## src/rtl/cc_event_issuer_if.sv

```systemverilog
// Handshake bundle between local event producers, the issuer and the
// synchronizer's source-side in/busy pair.
interface cc_event_issuer_if #(
    parameter int CNT_W = 8
);
    logic             en;
    logic             ev_in;
    logic             cdc_busy;
    logic             clr_ovf;
    logic             cdc_in;
    logic [CNT_W-1:0] pending;
    logic             dropped;
    logic             overflow;
    logic             idle;

    modport master (
        output en, ev_in, cdc_busy, clr_ovf,
        input  cdc_in, pending, dropped, overflow, idle
    );

    modport slave (
        input  en, ev_in, cdc_busy, clr_ovf,
        output cdc_in, pending, dropped, overflow, idle
    );
endinterface

```

## src/rtl/cc_event_issuer.sv

```systemverilog
// Source-domain event issuer: counts local event strobes and replays them one
// at a time into the cross-clock synchronizer whenever it is not busy.
module cc_event_issuer #(
    parameter int CNT_W = 8
) (
    input  logic               clk,
    input  logic               rst_n,
    cc_event_issuer_if.slave   bus
);
    localparam logic [1:0] S_IDLE  = 2'd0;
    localparam logic [1:0] S_FIRE  = 2'd1;
    localparam logic [1:0] S_GUARD = 2'd2;
    localparam logic [1:0] S_WAIT  = 2'd3;

    localparam logic [CNT_W-1:0] PEND_MAX = '1;
    localparam logic [CNT_W-1:0] PEND_ONE = {{(CNT_W-1){1'b0}}, 1'b1};

    logic [1:0]       state, state_nxt;
    logic [CNT_W-1:0] pend;
    logic             cdc_in_q, dropped_q, ovf_q;
    logic             inc, dec, sat, drop;

    assign inc  = bus.ev_in;
    assign dec  = (state == S_FIRE);
    assign sat  = (pend == PEND_MAX);
    assign drop = inc & ~dec & sat;

    // GUARD spans the cycle before the synchronizer can raise busy, so busy
    // is only trusted again from WAIT onwards.
    always_comb begin
        state_nxt = state;
        case (state)
            S_IDLE:  if (bus.en && (pend != '0) && !bus.cdc_busy) state_nxt = S_FIRE;
            S_FIRE:  state_nxt = S_GUARD;
            S_GUARD: state_nxt = S_WAIT;
            S_WAIT:  if (!bus.cdc_busy) state_nxt = S_IDLE;
            default: state_nxt = S_IDLE;
        endcase
    end

    always_ff @(posedge clk) begin
        if (!rst_n) begin
            state     <= S_IDLE;
            pend      <= '0;
            cdc_in_q  <= 1'b0;
            dropped_q <= 1'b0;
            ovf_q     <= 1'b0;
        end else begin
            state     <= state_nxt;
            cdc_in_q  <= (state_nxt == S_FIRE);
            dropped_q <= drop;
            // a drop in the same cycle as a clear keeps the flag set
            ovf_q     <= drop | (ovf_q & ~bus.clr_ovf);
            case ({inc, dec})
                2'b10:   if (!sat) pend <= pend + PEND_ONE;
                2'b01:   pend <= pend - PEND_ONE;
                default: pend <= pend;
            endcase
        end
    end

    assign bus.cdc_in   = cdc_in_q;
    assign bus.pending  = pend;
    assign bus.dropped  = dropped_q;
    assign bus.overflow = ovf_q;
    assign bus.idle     = (state == S_IDLE) && (pend == '0);
endmodule

```

## src/flat_wrapper.sv

```systemverilog
// flat-port wrapper written by rule: the top's interface ports become plain ports
module cc_event_issuer_flat 
#(
    parameter int CNT_W = 8
)
  (clk, rst_n, bus_en, bus_ev_in, bus_cdc_busy, bus_clr_ovf, bus_cdc_in, bus_pending, bus_dropped, bus_overflow, bus_idle);
  cc_event_issuer_if #(.CNT_W(CNT_W)) bus_i ();
  input  logic clk;
  input  logic rst_n;
  input wire logic [$bits(bus_i.en)-1:0] bus_en;
  input wire logic [$bits(bus_i.ev_in)-1:0] bus_ev_in;
  input wire logic [$bits(bus_i.cdc_busy)-1:0] bus_cdc_busy;
  input wire logic [$bits(bus_i.clr_ovf)-1:0] bus_clr_ovf;
  output wire logic [$bits(bus_i.cdc_in)-1:0] bus_cdc_in;
  output wire logic [$bits(bus_i.pending)-1:0] bus_pending;
  output wire logic [$bits(bus_i.dropped)-1:0] bus_dropped;
  output wire logic [$bits(bus_i.overflow)-1:0] bus_overflow;
  output wire logic [$bits(bus_i.idle)-1:0] bus_idle;
  assign bus_i.en = bus_en;
  assign bus_i.ev_in = bus_ev_in;
  assign bus_i.cdc_busy = bus_cdc_busy;
  assign bus_i.clr_ovf = bus_clr_ovf;
  assign bus_cdc_in = bus_i.cdc_in;
  assign bus_pending = bus_i.pending;
  assign bus_dropped = bus_i.dropped;
  assign bus_overflow = bus_i.overflow;
  assign bus_idle = bus_i.idle;
  cc_event_issuer #(.CNT_W(CNT_W)) u_core (.clk(clk), .rst_n(rst_n), .bus(bus_i));
endmodule
```

## config.mk

```make
export PLATFORM = ihp-sg13g2
export DESIGN_NAME = cc_event_issuer_flat
export DESIGN_NICKNAME = d
export VERILOG_FILES = /design/src/rtl/cc_event_issuer_if.sv /design/src/rtl/cc_event_issuer.sv /design/src/flat_wrapper.sv
export SDC_FILE = /design/constraint.sdc
export NUM_CORES = 1
export LEC_CHECK = 0
export ABC_AREA = 0
export BUFFER_PORTS_ARGS = -buffer_cell sg13g2_buf_2
export CAP_MARGIN = 40
export CORE_AREA = 18 18 81 84
export CTS_CLUSTER_DIAMETER = 150
export CTS_CLUSTER_SIZE = 7
export DETAILED_ROUTE_END_ITERATION = 12
export DIE_AREA = 0 0 99 102
export SKIP_LAST_GASP = 1
export SYNTH_ARGS = -nofsm -noshare
export SYNTH_HDL_FRONTEND = slang
export SYNTH_SLANG_ARGS = --single-unit
```

## constraint.sdc

```tcl
create_clock -name clk -period 1.31 [get_ports clk]
set_input_delay 0.131 -clock clk [delete_from_list [all_inputs] [get_ports clk]]
set_output_delay 0.131 -clock clk [all_outputs]
set_load 0.005 [all_outputs]
```

==> results of run 1 <==
cell usage after synthesis (all sizes together) (2+ instances only):
| library cell | instances | area share |
|---|---|---|
| buf | 2 | 0.022 |
| nand3 | 5 | 0.033 |
| nor4 | 3 | 0.031 |
| xnor2 | 2 | 0.021 |
| and4 | 3 | 0.031 |
| a221oi | 2 | 0.021 |
| a21oi | 5 | 0.033 |
| nor2b | 4 | 0.026 |
| xor2 | 2 | 0.021 |
| and2 | 4 | 0.026 |
| a22oi | 2 | 0.016 |
| nor3 | 5 | 0.033 |
| nor2 | 13 | 0.071 |
| mux2 | 4 | 0.054 |
| o21ai | 4 | 0.026 |
| inv | 6 | 0.024 |
| dfrbpq | 13 | 0.46 |
stage by stage:
step / area, um^2 / util / std cells / power (mW)
2_1_floorplan: 1470 / - / 98 / 0.718
3_3_place_gp: 1610 / 0.402 / 115 / 0.762
6_report: 1640 / 0.410 / 119 / 0.877
5_1_grt: 1640 / 0.410 / 119 / 0.923
3_5_place_dp: 1610 / 0.402 / 115 / 0.764
4_1_cts: 1640 / 0.410 / 119 / 0.888
power by group:
group,switching [mW],internal [mW]
logic,0.0686,0.0759
registers,0.0320,0.574
clock network,0.0787,0.0483
total,0.179,0.698
cell type report:
class	count	area share
Multi-Input combinational cell	64	0.413
Sequential cell	13	0.387
Timing Repair Buffer	19	0.103
Tie cell	13	0.0574
Inverter	6	0.0199
Clock buffer	3	0.0166
Clock inverter	1	0.00331
state kept, by name, indices dropped and copies added (netlist names):
signal and flops:
u_core.bus.cdc_in 1, u_core.bus.overflow 1, u_core.bus.dropped 1, u_core.state 2, u_core.bus.pending 8
layer usage:
metal | share of wire | track usage | vias to the layer above | routed length, um
Metal3 | 0.43 | 0.0528 | 6 | 995
Metal1 | - | - | 366 | -
Metal4 | 0.031 | 0.00188 | 0 | 72
Metal5 | 0 | 0 | - | 0
Metal2 | 0.54 | 0.0921 | 281 | 1250
worst max-delay path, cell delays in order (launching register included):
cell	delay, ns
dfrbpq_1	0.27
nor2b_1	0.22
and3_1	0.19
mux2_1	0.10
nor2b_1	0.11
mux2_1	0.17
cell families (layout without fill, tap and decap cells):
family | count (synthesis) | count (layout) | synth area share
flops | 13 | 13 | 0.459
xor+xnor | 4 | 4 | 0.0419
mux | 4 | 4 | 0.0537
compound gates | 13 | 13 | 0.0955
other cells | 1 | 13 | 0.00524
simple gates | 43 | 43 | 0.298
buf+inv | 8 | 29 | 0.0458
path summary, 6_finish.rpt:
| check | cells past startpoint | end | from |
|---|---|---|---|
| min | 3 | u_core.bus.cdc_in | bus_en |
| max | 5 | u_core.bus.pending[4] | u_core.state[0] |
| max reg2reg | 5 | u_core.bus.pending[4] | u_core.state[0] |
| min reg2reg | 2 | u_core.bus.overflow | u_core.bus.overflow |
==> results.json, run 1 <==
{
  "clock_sinks": 13,
  "end_kind": "flop",
  "layout_commonest_cell": "buf_2",
  "place_ws_ns": 0.195,
  "place.gp.congestion": 0.455,
  "dieArea_um2": 10100,
  "clockBufferDepth": 2,
  "die_w_um": 99,
  "power_leakage_nw": 149,
  "fin_crit_ns": 1.16,
  "regToRegSetupSlack_ns": 0.15,
  "post_cts_resized": 0,
  "drtAntennaViolNets": 0,
  "synth_cells": 86,
  "path_clk_slew_ns": 0.07,
  "seqCellArea_um2": 637,
  "ys_seq_elements": 13,
  "diodes": 0,
  "start_util": 0.346,
  "final_max_slew_viol_count": 0,
  "fin_skew_ns": 0.00218,
  "hold_buffers": 0,
  "cts_tree": "done",
  "core_area_um2": 4010,
  "arrival_ns": 1.22,
  "drive_gt1_frac": 0.193,
  "ir_drop_v": 0.00257,
  "setup_viol": 0,
  "syn_area_um2": 1390,
  "via_per_inst": 5.49,
  "ys_seq_area_frac": 0.459,
  "drtIter0Drc": 94,
  "clockRootBuffer": "buf_2",
  "hold_ws_ns": 0.123,
  "period_share": 0.883,
  "synth_ff_type": "dfrbpq_1",
  "routedWlPerCell_um": 19.5,
  "tapCellCount": 0,
  "io_buffers": 17,
  "cts_buffers": 3,
  "finalWirelength_mm": 2.32,
  "setup_tns_ns": 0,
  "grt_start_max_net_pins": 9,
  "ys_warn_count": 1,
  "multi_input_area_um2": 679,
  "final_cell_mix": "buf_2 (20), dfrbpq_1 (13), tiehi (13)",
  "grt_antenna_before_repair": 0,
  "status": "complete, no violations",
  "cp_max_fo": 8,
  "grt_pass1_wl_mm": 3.92,
  "grt_overflow_total": 0,
  "dp_hpwl_mm": 1.88,
  "worst_pin_slew_ns": 0.289,
  "power.density_nw_per_um2": 534,
  "area_growth_syn_to_layout_pct": 18.6,
  "die_y_um": 102,
  "drv_cap": 0,
  "track_usage": 0.0357,
  "finalHoldViolations": 0,
  "postCtsSetupBuffers": 0,
  "final_nets": 126,
  "fp-row-count": 17,
  "drv_fanout": 0,
  "hold_path.class": "in -> reg",
  "path_class": "reg -> reg",
  "start_kind": "flop",
  "grt_pass1_vias": 684,
  "drc": 0,
  "yosysUniqueCellTypes": 28,
  "ios": 18,
  "h-tree-depth": 1,
  "fmax_ghz": 0.865,
  "vias": 653,
  "critPathRequiredTime_ns": 1.37,
  "worst_slack_ns": 0.154,
  "fill_cells": 272,
  "clk_latency_ns": 0.17,
  "slew_headroom": 0.885,
  "drtPass1Iterations": 4,
  "synth_area_per_cell_um2": 16.1,
  "rsz0062_at_grt": "false"
}
No activity file was read; power rests on OpenSTA's default activity.
==> run 2, diff against run 1 <==
--- a/config.mk
+++ b/config.mk
@@ -8,11 +8,10 @@
 export ABC_AREA = 0
 export BUFFER_PORTS_ARGS = -buffer_cell sg13g2_buf_2
 export CAP_MARGIN = 40
-export CORE_AREA = 18 18 81 84
-export CTS_CLUSTER_DIAMETER = 150
+export CORE_AREA = 20 20 83 86
 export CTS_CLUSTER_SIZE = 7
 export DETAILED_ROUTE_END_ITERATION = 12
-export DIE_AREA = 0 0 99 102
+export DIE_AREA = 0 0 103 106
 export SKIP_LAST_GASP = 1
 export SYNTH_ARGS = -nofsm -noshare
 export SYNTH_HDL_FRONTEND = slang
==> constraint.sdc (replaced) <==
create_clock -name clk -period 1.31 [get_ports clk]
set_input_delay 0.0655 -clock clk [delete_from_list [all_inputs] [get_ports clk]]
set_output_delay 0.0655 -clock clk [all_outputs]
set_load 0.005 [all_outputs]
==> run 2 against run 1 <==
Against the previous run:
- maximum frequency fell by 0.94%
- total power rose by 1.1%
- sequential power about the same
- sequential share of layout area is the same
- final area did not move
- sequential cell count stayed put
- hold slack worse by 0.069 ns
- register-to-register slack hardly changed
- clock-buffer cell count unchanged
- utilization up 2.6 points
- clock skew grew 0.0070 ns
- die area is 8.1% higher
- critical path type unchanged
==> results.json, run 2 (same netlist as run 1, synthesis figures left out) <==
{
  "critical_path_buf_inv_count": 0,
  "final_cell_mix": "buf_2 (20), dfrbpq_1 (13), tiehi (13)",
  "crit_slowest_cell": "nor4_1",
  "setup_tns_ns": 0,
  "drtPass1Iterations": 4,
  "hold_path.class": "in -> reg",
  "largest_reg_flops": 8,
  "start_util": 0.367,
  "area_growth_syn_to_layout_pct": 18.6,
  "io_buffers": 17,
  "reg2reg_from": "u_core.bus.pending[2]",
  "worst_pin_slew_ns": 0.328,
  "cp_max_fo": 7,
  "hp-start": "rst_n",
  "ir_drop_v": 0.00361,
  "stdcell_count": 119,
  "arrival_ns": 1.22,
  "final_nets": 126,
  "dieArea_um2": 10900,
  "post_cts_resized": 0,
  "grt_start_max_net_pins": 9,
  "crit_family": "simple AND/OR/NAND/NOR gates",
  "final_max_slew_viol_count": 0,
  "drc": 0,
  "h-tree-depth": 1,
  "hold_buffers": 0,
  "clockRootBuffer": "buf_2",
  "path_clk_slew_ns": 0.08,
  "place.gp.congestion": 0.499,
  "status": "complete, no violations",
  "cts_buffers": 3,
  "setup_viol": 0,
  "drtIter0Drc": 50,
  "diodes": 0,
  "slew_headroom": 0.869,
  "cts_tree": "done",
  "postCtsSetupBuffers": 0,
  "track_usage": 0.0328,
  "layout_commonest_cell": "buf_2",
  "finalWirelength_mm": 2.42,
  "clock_sinks": 13,
  "p_total_mw": 0.887,
  "fmax_ghz": 0.857,
  "finalHoldViolations": 0,
  "clockBufferDepth": 2,
  "clk_latency_ns": 0.18,
  "grt_overflow_total": 0,
  "dp_hpwl_mm": 1.92,
  "die_y_um": 106,
  "routedWlPerCell_um": 20.4,
  "vias": 670,
  "path_cells": "nand3_1 -> nor4_1 -> mux2_1 -> o21ai_1 -> nor2_1",
  "fin_skew_ns": 0.00916,
  "drv_cap": 0,
  "end_kind": "flop",
  "start_kind": "flop",
  "path_class": "reg -> reg",
  "cpPeakStageDelay_ns": 0.31,
  "core_area_um2": 3770,
  "drive_gt1_frac": 0.193,
  "ios": 18,
  "period_share": 0.891,
  "dp.cells": 115,
  "power.density_nw_per_um2": 540,
  "power_leakage_nw": 135,
  "grt_antenna_before_repair": 0,
  "via_per_inst": 5.63,
  "critPathRequiredTime_ns": 1.36,
  "drv_fanout": 0,
  "cp-startpoint": "u_core.bus.pending[2]",
  "grt_pass1_vias": 644,
  "die_w_um": 103,
  "fp-row-count": 16,
  "drtAntennaViolNets": 0,
  "tapCellCount": 0,
  "fin_crit_ns": 1.17,
  "grt_pass1_wl_mm": 3.95,
  "rsz0062_at_grt": "false"
}
## run 2: worst register-to-register path: cells and delay by family, from the launching register on
kind               cells  stage delay, ns
and+or+nand+nor        3            0.52
muxes                  1            0.17
DFF                    1            0.29
AOI/OAI and AO/OA      1            0.06
## run 2: per-layer routing
layer   up-vias  track usage  share of wire  routed length, um
Metal1      366            -              -                  -
Metal2      284       0.0841           0.52               1270
Metal3       20       0.0504           0.45               1080
Metal4        0      0.00184          0.031                 75
Metal5        -            0              0                  0
## run 2: final cells by class
class | count | area [um^2]
Clock buffer | 3 | 27.2
Clock inverter | 1 | 5.44
Fill cell | 250 | 2130
Inverter | 6 | 32.7
Multi-Input combinational cell | 64 | 679
Sequential cell | 13 | 637
Tie cell | 13 | 94.3
Timing Repair Buffer | 19 | 169
## run 2: final timing paths
| check | end | slack (ns) | cells after the start |
|---|---|---|---|
| worst max-delay path | u_core.bus.pending[7] | 0.14 | 5 |
| worst min-delay path | u_core.state[1] | 0.05 | 3 |
| worst max register to register | u_core.bus.pending[7] | 0.14 | 5 |
| worst min register to register | u_core.bus.overflow | 0.32 | 2 |
## run 2: where the power goes
group,switching [mW],internal (mW)
registers,0.0301,0.573
clock network,0.0848,0.0485
logic,0.0748,0.0760
## run 2: per-stage QoR
stage / utilization / hold WS, ns / setup WS (ns) / cell area, um^2
after floorplan: - / 0.152 / 0.274 / 1470
after global placement: 0.427 / 0.242 / 0.217 / 1610
after detailed placement: 0.427 / 0.244 / 0.200 / 1610
after CTS: 0.436 / 0.0509 / 0.162 / 1640
after global routing: 0.436 / 0.0461 / 0.0447 / 1640
final: 0.436 / 0.0537 / 0.143 / 1640
